$ cat src/rtl/dma_read_master.sv
// ----------------------------------------------------------------------------
// dma_read_master
//
// Purpose: turns one [start, end) byte-range command into a sequence of
// incrementing 32-bit AXI read bursts (at most MAX_BURST beats, never
// crossing a 4 KB page) and forwards the returned words unchanged to a
// valid/ready word stream. Only one burst is in flight at a time.
//
// Ports:
//   clk, rst            clock (rising edge), asynchronous active-high reset
//   cmd_valid/ready     command handshake; ready only while idle
//   cmd_addr_start/end  byte range [start, end); start is word-aligned down
//   AR*                 AXI read-address channel (ARSIZE=4 bytes, INCR)
//   R*                  AXI read-data channel; RREADY follows out_ready
//   out_valid/ready     word stream, combinational pass-through of R
//   out_data            returned RDATA
//   done                one-cycle pulse when the command has completed
//   err                 sticky error (RRESP/RID/RLAST), cleared on accept
// ----------------------------------------------------------------------------

`ifndef AXI_ADDR_BITS
`define AXI_ADDR_BITS 32
`endif
`ifndef AXI_DATA_BITS
`define AXI_DATA_BITS 32
`endif

module dma_read_master #(
    parameter int unsigned MAX_BURST = 16,
    parameter logic [3:0]  ARID_VAL  = 4'h0
) (
    input  logic                      clk,
    input  logic                      rst,

    input  logic                      cmd_valid,
    output logic                      cmd_ready,
    input  logic [`AXI_ADDR_BITS-1:0] cmd_addr_start,
    input  logic [`AXI_ADDR_BITS-1:0] cmd_addr_end,

    output logic [3:0]                ARID,
    output logic [`AXI_ADDR_BITS-1:0] ARADDR,
    output logic [3:0]                ARLEN,
    output logic [2:0]                ARSIZE,
    output logic [1:0]                ARBURST,
    output logic                      ARVALID,
    input  logic                      ARREADY,

    input  logic [3:0]                RID,
    input  logic [`AXI_DATA_BITS-1:0] RDATA,
    input  logic [1:0]                RRESP,
    input  logic                      RLAST,
    input  logic                      RVALID,
    output logic                      RREADY,

    output logic                      out_valid,
    input  logic                      out_ready,
    output logic [`AXI_DATA_BITS-1:0] out_data,

    output logic                      done,
    output logic                      err
);

    localparam int unsigned AW = `AXI_ADDR_BITS;

    typedef enum logic [1:0] {
        StIdle,
        StAddr,
        StData,
        StDone
    } state_e;

    state_e        r_state;
    state_e        w_state_next;

    logic [AW-1:0] r_addr;       // address of the next word to request
    logic [31:0]   r_remaining;  // words still to be received
    logic [4:0]    r_beat_cnt;   // beats received in the current burst
    logic [4:0]    r_beats;      // length of the current burst in beats
    logic          r_err;

    logic [AW-1:0] w_span;
    logic [31:0]   w_cmd_words;
    logic [10:0]   w_room_words;
    logic [4:0]    w_beats;
    logic          w_accept;
    logic          w_ar_hs;
    logic          w_r_hs;
    logic          w_last_beat;
    logic [31:0]   w_rem_dec;
    logic          w_beat_err;

    // ------------------------------------------------------------------
    // Command decode: a non-positive span (or one shorter than a word)
    // yields zero words and the command completes without any AR.
    // ------------------------------------------------------------------
    always_comb begin
        w_span      = cmd_addr_end - cmd_addr_start;
        w_cmd_words = '0;
        if (cmd_addr_end > cmd_addr_start) begin
            w_cmd_words = 32'(w_span >> 2);
        end
    end

    // Words left before the next 4 KB page. An address in the last word of
    // the 32-bit space also sees a page end here, so wrap is covered.
    assign w_room_words = 11'((13'd4096 - {1'b0, r_addr[11:0]}) >> 2);

    // Burst length = min(MAX_BURST, remaining, room in page).
    always_comb begin
        w_beats = 5'(MAX_BURST);
        if (r_remaining < 32'(w_beats)) begin
            w_beats = r_remaining[4:0];
        end
        if ({21'b0, w_room_words} < 32'(w_beats)) begin
            w_beats = w_room_words[4:0];
        end
    end

    assign w_accept    = (r_state == StIdle) && cmd_valid;
    assign w_ar_hs     = (r_state == StAddr) && ARREADY;
    assign w_r_hs      = (r_state == StData) && RVALID && out_ready;
    assign w_last_beat = (r_beat_cnt == (r_beats - 5'd1));
    assign w_rem_dec   = r_remaining - 32'd1;

    // The beat counter, not RLAST, ends a burst; RLAST disagreement is only
    // reported through err.
    assign w_beat_err  = (RLAST != w_last_beat) || (RRESP != 2'b00) || (RID != ARID_VAL);

    // ------------------------------------------------------------------
    // Next state and handshake outputs
    // ------------------------------------------------------------------
    always_comb begin
        w_state_next = r_state;
        cmd_ready    = 1'b0;
        ARVALID      = 1'b0;
        RREADY       = 1'b0;
        out_valid    = 1'b0;
        done         = 1'b0;

        unique case (r_state)
            StIdle: begin
                cmd_ready = 1'b1;
                if (cmd_valid) begin
                    w_state_next = (w_cmd_words == 32'd0) ? StDone : StAddr;
                end
            end
            StAddr: begin
                ARVALID = 1'b1;
                if (ARREADY) begin
                    w_state_next = StData;
                end
            end
            StData: begin
                // Zero-latency pass-through; out_valid never looks at out_ready.
                RREADY    = out_ready;
                out_valid = RVALID;
                if (w_r_hs && w_last_beat) begin
                    w_state_next = (w_rem_dec != 32'd0) ? StAddr : StDone;
                end
            end
            StDone: begin
                done         = 1'b1;
                w_state_next = StIdle;
            end
            default: begin
                w_state_next = StIdle;
            end
        endcase
    end

    // Address-channel fields are registered or derived from registers that
    // do not move while ARVALID is high, so they hold until ARREADY.
    assign ARID     = ARID_VAL;
    assign ARADDR   = r_addr;
    assign ARLEN    = 4'(w_beats - 5'd1);
    assign ARSIZE   = 3'b010;
    assign ARBURST  = 2'b01;
    assign out_data = RDATA;
    assign err      = r_err;

    // ------------------------------------------------------------------
    // State register
    // ------------------------------------------------------------------
    always_ff @(posedge clk or posedge rst) begin
        if (rst) begin
            r_state <= StIdle;
        end else begin
            r_state <= w_state_next;
        end
    end

    // ------------------------------------------------------------------
    // Address, counters and error flag
    // ------------------------------------------------------------------
    always_ff @(posedge clk or posedge rst) begin
        if (rst) begin
            r_addr      <= '0;
            r_remaining <= '0;
            r_beat_cnt  <= '0;
            r_beats     <= '0;
            r_err       <= 1'b0;
        end else begin
            if (w_accept) begin
                r_addr      <= {cmd_addr_start[AW-1:2], 2'b00};
                r_remaining <= w_cmd_words;
                r_err       <= 1'b0;
            end
            if (w_ar_hs) begin
                r_beat_cnt <= '0;
                r_beats    <= w_beats;
            end
            if (w_r_hs) begin
                r_beat_cnt  <= r_beat_cnt + 5'd1;
                r_remaining <= w_rem_dec;
                r_addr      <= r_addr + AW'(4);
                if (w_beat_err) begin
                    r_err <= 1'b1;
                end
            end
        end
    end

`ifndef SYNTHESIS
    // Request fields must not change while the slave is stalling.
    a_ar_stable: assert property (@(posedge clk) disable iff (rst)
        (ARVALID && !ARREADY) |=> (ARVALID && $stable(ARADDR) && $stable(ARLEN)));

    // A burst is never requested with nothing left to fetch.
    a_ar_nonempty: assert property (@(posedge clk) disable iff (rst)
        (r_state == StAddr) |-> (r_remaining != 32'd0));

    // No burst is allowed to run past a 4 KB page.
    a_ar_in_page: assert property (@(posedge clk) disable iff (rst)
        ARVALID |-> ({21'b0, w_room_words} >= 32'(w_beats)));
`endif

endmodule

$ cat config.mk
export PLATFORM = ihp-sg13g2
export DESIGN_NAME = dma_read_master
export DESIGN_NICKNAME = d
export VERILOG_FILES = /design/src/rtl/dma_read_master.sv
export SDC_FILE = /design/constraint.sdc
export NUM_CORES = 1
export LEC_CHECK = 0
export BUFFER_PORTS_ARGS = -buffer_cell sg13g2_buf_4
export CORE_ASPECT_RATIO = 0.6
export CORE_UTILIZATION = 57
export DETAILED_ROUTE_END_ITERATION = 16
export GPL_ROUTABILITY_DRIVEN = 0
export PLACE_DENSITY = 0.92
export SETUP_SLACK_MARGIN = 0.4
export SLEW_MARGIN = 20
export SYNTH_ARGS = -nofsm -noshare
export SYNTH_HDL_FRONTEND = slang
export SYNTH_SLANG_ARGS = --single-unit
$ cat constraint.sdc
create_clock -name clk -period 3.4 [get_ports clk]
set_clock_uncertainty 0.2 [all_clocks]
set_input_delay 0.68 -clock clk [delete_from_list [all_inputs] [get_ports clk]]
set_output_delay 0.68 -clock clk [all_outputs]
set_load 0.005 [all_outputs]
==> run metrics, run 1 <==
Sw Share=30.5%; Tapcells=0; Root Buffer=buf_8; initial antenna violation count=0; Metal2 WL=15000 um; Nets=1271; FF+latch area=3680 um2; peak supply drop=0.00360 V; Crit path required time=2.52 ns; Crit Path Max Fanout=4; DRC Markers=0; via/cell ratio=6.76; Reg clk slew, reported paths=0.03 ns; CP cell instances=or4_1, nor3_2, nand2b_1, nor4_2, nand3_1, buf_1, nor2_2, inv_2, o21ai_1, buf_2, mux2_2, xnor2_1, buf_4; I/O pin count=192; Crit. End Element=output port; multiplexer share of the synthesized area=2.66%; final hold violations=0; dominant cells by area after synthesis=dfrbpq_1, o21ai_1, nand2_1, buf_1, a21oi_1; Slew headroom=84.4%; Critical Path Max Stage Delay=0.27 ns; Routed Metal4 length=2130 um; all-layer global routing usage=12.0%; clock period minus worst slack=3.04 ns; post-synthesis compound-gate area fraction=21.0%; core area=22000 um2; max cap viols=0; Psw=1330 uW; clock buffer depth=2; vias in the first global route=7722; CP Class=reg -> out; Netlist cell types=39; class of the worst hold path=reg -> reg; global-route wire length before repair=50300 um; number of max-slew violations in the final report=0; Worst path slowest cell=or4_1; CTS Buf Count=17; simple-gate share of the synthesized area=31.6%; Setup TNS=0 ns; Skew-Pair Late Insertion Delay=0.30 ns; synthesized area per cell=12.4 um2; Post-Layout Cell Count=1165; total number of vias=7878; Layout Area Growth over Synthesis=17.4%; clock sinks=75; status=finished, violations left; Max Clk Rate=0.329 GHz; fill count=1100; largest family of logic cells by synthesized area=simple AND/OR/NAND/NOR gates; leading register cell type out of synthesis=dfrbpq_1; PwrDens=287 nW/um2; # port buffers=116; # setup viols final=0; dpl hpwl=25200 um; xor/xnor share of the synthesized area=6.05%; DR WL/cell=27.9 um; combinational power share=32.9%; Pint=3040 uW; Synth Instances=1045; die area=34800 um2; post-synth top area cell=dfrbpq_1; synthesized cell area=12900 um2; startpoint types=flip-flop; max-fanout violation count=1; share of layout cells above drive strength 1=14.0%; ANT cells=0; worst-margin pin slew=0.391 ns; pin count of the biggest net entering global routing=17; gr ovfl total=0; antenna viol nets, final=0; Yosys Warn Count=1; share of the synthesized area in the top cell type=28.4%; sequential element share of the synthesized area=28.4%; Initial DRC Count=564; row count=30; die width=230 um; share of power burned in registers=43.6%; P_leak=0.526 uW; Metal3 wire length=15300 um; RSZ-0062 raised after global routing=true; starting density of the core=58.9%; Clock Power Share=23.5%; WP data arrival=2.16 ns; CTS tree=done; htree depth=4; Placed Instances=1107; area of the multi-input gates=7990 um2; synthesis-stage register bit count=75; Final Cycle Share=89.4%; first-pass iteration count of the detailed router=5; failing checks=fanout limit; aggregate routed wire length=32600 um; Die Y=152 um
critical path, delay by kind of cell, from the launching register on:
family / cells / cell delay (ns)
AND/OR/NAND/NOR: 6 / 0.90
AO/OA/AOI/OAI: 1 / 0.10
XOR/XNOR: 1 / 0.09
multiplexers: 1 / 0.20
buffers and inverters: 4 / 0.38
flip-flops: 1 / 0.19
kinds of logic (layout without fill, tap and decap cells):
| family | Yosys count | in the layout |
|---|---|---|
| buf+inv | 174 | 285 |
| mux | 19 | 19 |
| compound gates | 261 | 261 |
| xor+xnor | 54 | 54 |
| simple gates | 460 | 460 |
| flops | 75 | 75 |
| other cells | 2 | 11 |
cell usage after synthesis (32+ instances only):
library cell,n
o21ai_1,107
nand2_1,102
buf_1,95
dfrbpq_1,75
nor2_1,69
a21oi_1,61
inv_1,58
nand3_1,55
nor3_1,47
nand2b_1,41
nor2b_1,36
a221oi_1,32
stage by stage:
stage	power, uW	util [%]	instance area (um2)	hold slack [ns]	worst slack (ns)
after global placement	3200	64.0	14100	0.0757	0.356
after CTS	4300	68.4	15000	0.111	0.409
after detailed placement	3250	64.0	14100	0.102	0.179
final	4370	69.1	15200	0.115	0.360
after global routing	4580	69.1	15200	0.122	0.170
after floorplan	2750	-	13000	0.0702	0.776
power by group through the flow:
stage / clock [uW] / combinational [uW] / sequential [uW]
global route: 1070 / 1570 / 1940
floorplan: 0 / 934 / 1810
global placement: 0 / 1310 / 1890
detailed placement: 0 / 1350 / 1900
CTS: 1030 / 1370 / 1900
finish: 1030 / 1440 / 1910
per-layer routing:
metal	vias up	global-route usage, %	part of all wire (%)
Metal1	3872	-	-
Metal4	10	0.528	6.5
Metal5	-	0	0.21
Metal2	3606	27.3	46
Metal3	390	20.8	47
timing repair:
action,CTS,global route
pin swaps,4,10
resized for setup,3,12
hold buffers,0,0
setup endpoints to repair,4,22
setup buffers,22,14
endpoints found under the hold margin,0,0
cells in the final DEF, fill, tap and decap left out, drive strengths merged, types with 6 or more instances in the layout:
cell type,instances
a21o,30
nand2,104
and2,27
nand4,15
nor4,18
nor2,71
nor2b,37
a221oi,32
a22oi,28
or2,11
o21ai,107
nor3,49
nand2b,41
xnor2,31
or3,6
nand3,55
tielo,9
dfrbpq,75
mux2,19
inv,63
xor2,23
a21oi,64
nand3b,11
buf,222
sequential cells by signal, summed over array words and instances (netlist names):
register,flops
r_beat_cnt,5
r_beats,5
r_state,2
r_remaining,32
ARADDR,30
err,1
layout make-up:
| type | count | area share [%] |
|---|---|---|
| tie | 11 | 0.525 |
| multi-input combinational | 794 | 52.5 |
| clock buffer | 17 | 4.93 |
| sequential | 75 | 24.2 |
| clock inverter | 5 | 0.179 |
| timing repair buffer | 205 | 15.5 |
| inverter | 58 | 2.10 |
final timing paths:
path | depth (start not counted) | startpoint | slack (ns) | endpoint
hold / removal | 2 | err | 0.11 | err
setup reg to reg | 28 | r_remaining[12] | 0.38 | r_state[1]
max in group asynchronous | 5 | rst | 1.70 | ARADDR[7]
setup / recovery | 13 | r_remaining[12] | 0.36 | ARLEN[1]
hold reg to reg | 2 | err | 0.11 | err
min in group asynchronous | 2 | rst | 0.56 | r_state[1]
(Power assumes the default switching activity.)
==> run 2, diff against run 1 <==
--- a/constraint.sdc
+++ b/constraint.sdc
@@ -4,2 +4,2 @@
 set_output_delay 0.68 -clock clk [all_outputs]
-set_load 0.005 [all_outputs]
+set_load 0.1 [all_outputs]
==> run metrics, run 2 (same netlist as run 1, synthesis figures left out) <==
status=finished, violations left; failing checks=fanout limit; die area=34800 um2; clock buffer depth=2; max cap viols=0; Max Clk Rate=0.317 GHz; ANT cells=0; Worst path slowest cell=dfrbpq_2; # port buffers=116; Worst path top cell family by delay=buffers and inverters; DR WL/cell=27.6 um; Metal2 WL=15100 um; Initial DRC Count=600; startpoint types=flip-flop; Die Y=152 um; share of layout cells above drive strength 1=14.2%; CP Class=reg -> reg; RSZ-0062 raised after global routing=true; area of the multi-input gates=7990 um2; antenna viol nets, final=0; core area=22000 um2; fin util=70.5%; max-fanout violation count=1; P_leak=0.515 uW; Post-CTS Hold Buffers=0; Top reg by flops=r_remaining; pin count of the biggest net entering global routing=17; die width=230 um; Worst R2R Path Depth=36; Routed Metal4 length=1960 um; number of flip-flops in the largest register=32; PwrDens=335 nW/um2; Slew headroom=83.6%; dpl hpwl=25100 um; Layout Area Growth over Synthesis=19.7%; commonest non-fill, non-tap cell in the layout=buf_1; DRC Markers=0; fill count=1065; row count=30; aggregate routed wire length=33100 um; CTS Buf Count=17; final hold violations=0; WP data arrival=3.14 ns; clock sinks=75; Skew-Pair Late Insertion Delay=0.30 ns; Levels on crit path=36; I/O pin count=192; all-layer global routing usage=12.0%; Critical Path Max Stage Delay=0.19 ns; Hold Crit Depth=2; # setup viols final=0; vias in the first global route=7715; initial antenna violation count=0; commonest non-fill, non-tap cells in the layout=buf_1, buf_4, o21ai_1, nand2_1; CTS tree=done; Crit path required time=3.38 ns; via/cell ratio=6.76; worst hold slack=0.102 ns; Most common cell on crit path=buf_1; clock period minus worst slack=3.16 ns; gr ovfl total=0; Final Cycle Share=92.9%; Root Buffer=buf_8; worst-margin pin slew=0.410 ns; Nets=1306; class of the worst hold path=reg -> reg; htree depth=4; Metal3 wire length=16000 um; peak supply drop=0.00522 V; FF+latch area=3690 um2; CP Buf/Inv Count=31; total number of vias=8117; starting density of the core=58.9%; global-route wire length before repair=50100 um; Crit. End Element=flip-flop; Tapcells=0; Crit Path Max Fanout=4; number of max-slew violations in the final report=0; first-pass iteration count of the detailed router=5; Reg clk slew, reported paths=0.03 ns
[run 2: cell count changes in the layout (fill, tap and decap cells not counted), moves of 2 or more]
cell      before  now
dfrbpq_1      72   69
dfrbpq_2       3    6
buf_8          2    6
buf_1         83  116
buf_4        116  112
buf_2          5    7
[run 2: tightest hold or removal path, cell delays in order (launching register included)]
cell and delay (ns):
dfrbpq_1 0.18, nand2_1 0.04, o21ai_1 0.05
[run 2: report_power, final]
| part | switching [uW] | internal, uW |
|---|---|---|
| sequential | 251 | 1670 |
| clock | 316 | 708 |
| combinational | 1500 | 765 |
| total | 2060 | 3140 |
[run 2: stage by stage]
stage | TNS (ns) | worst slack [ns] | instances | area [um2] | total power, uW
finish | 0 | 0.242 | 1200 | 15500 | 5200
global placement | 0 | 0.469 | 1112 | 14100 | 3880
floorplan | 0 | 0.386 | 1054 | 13000 | 3490
detailed placement | 0 | 0.346 | 1112 | 14100 | 3930
CTS | 0 | 0.409 | 1157 | 15100 | 5000
global route | -0.00482 | -0.00482 | 1200 | 15500 | 5420
[run 2: worst paths after layout]
kind | slack, ns | to | startpoint
max | 0.24 | r_remaining[27] | r_remaining[24]
min | 0.10 | err | err
max reg2reg | 0.24 | r_remaining[27] | r_remaining[24]
min reg2reg | 0.10 | err | err
max in group asynchronous | 1.75 | ARADDR[8] | rst
min in group asynchronous | 0.55 | ARADDR[25] | rst
[run 2: area by class of cell]
type,instances,area share (%)
clock inverter,5,0.176
sequential,75,23.8
timing repair buffer,240,17.1
clock buffer,17,4.83
tie,11,0.515
inverter,58,2.06
multi-input combinational,794,51.6
[run 2: what timing repair did]
| item | 4_1_cts | 5_1_grt |
|---|---|---|
| hold endpoints to repair | 0 | 0 |
| endpoints found under the setup margin | 4 | 5 |
| gates cloned | 0 | 0 |
| pin swaps | 5 | 11 |
| setup buffers | 23 | 43 |
| gates resized for setup | 4 | 20 |
[run 2: layer usage]
metal / vias to the layer above / GRT usage, % / part of all wire (%)
Metal5: - / 0 / 0.30
Metal4: 12 / 0.233 / 5.9
Metal3: 398 / 21.7 / 48
Metal2: 3770 / 26.6 / 46
Metal1: 3937 / - / -
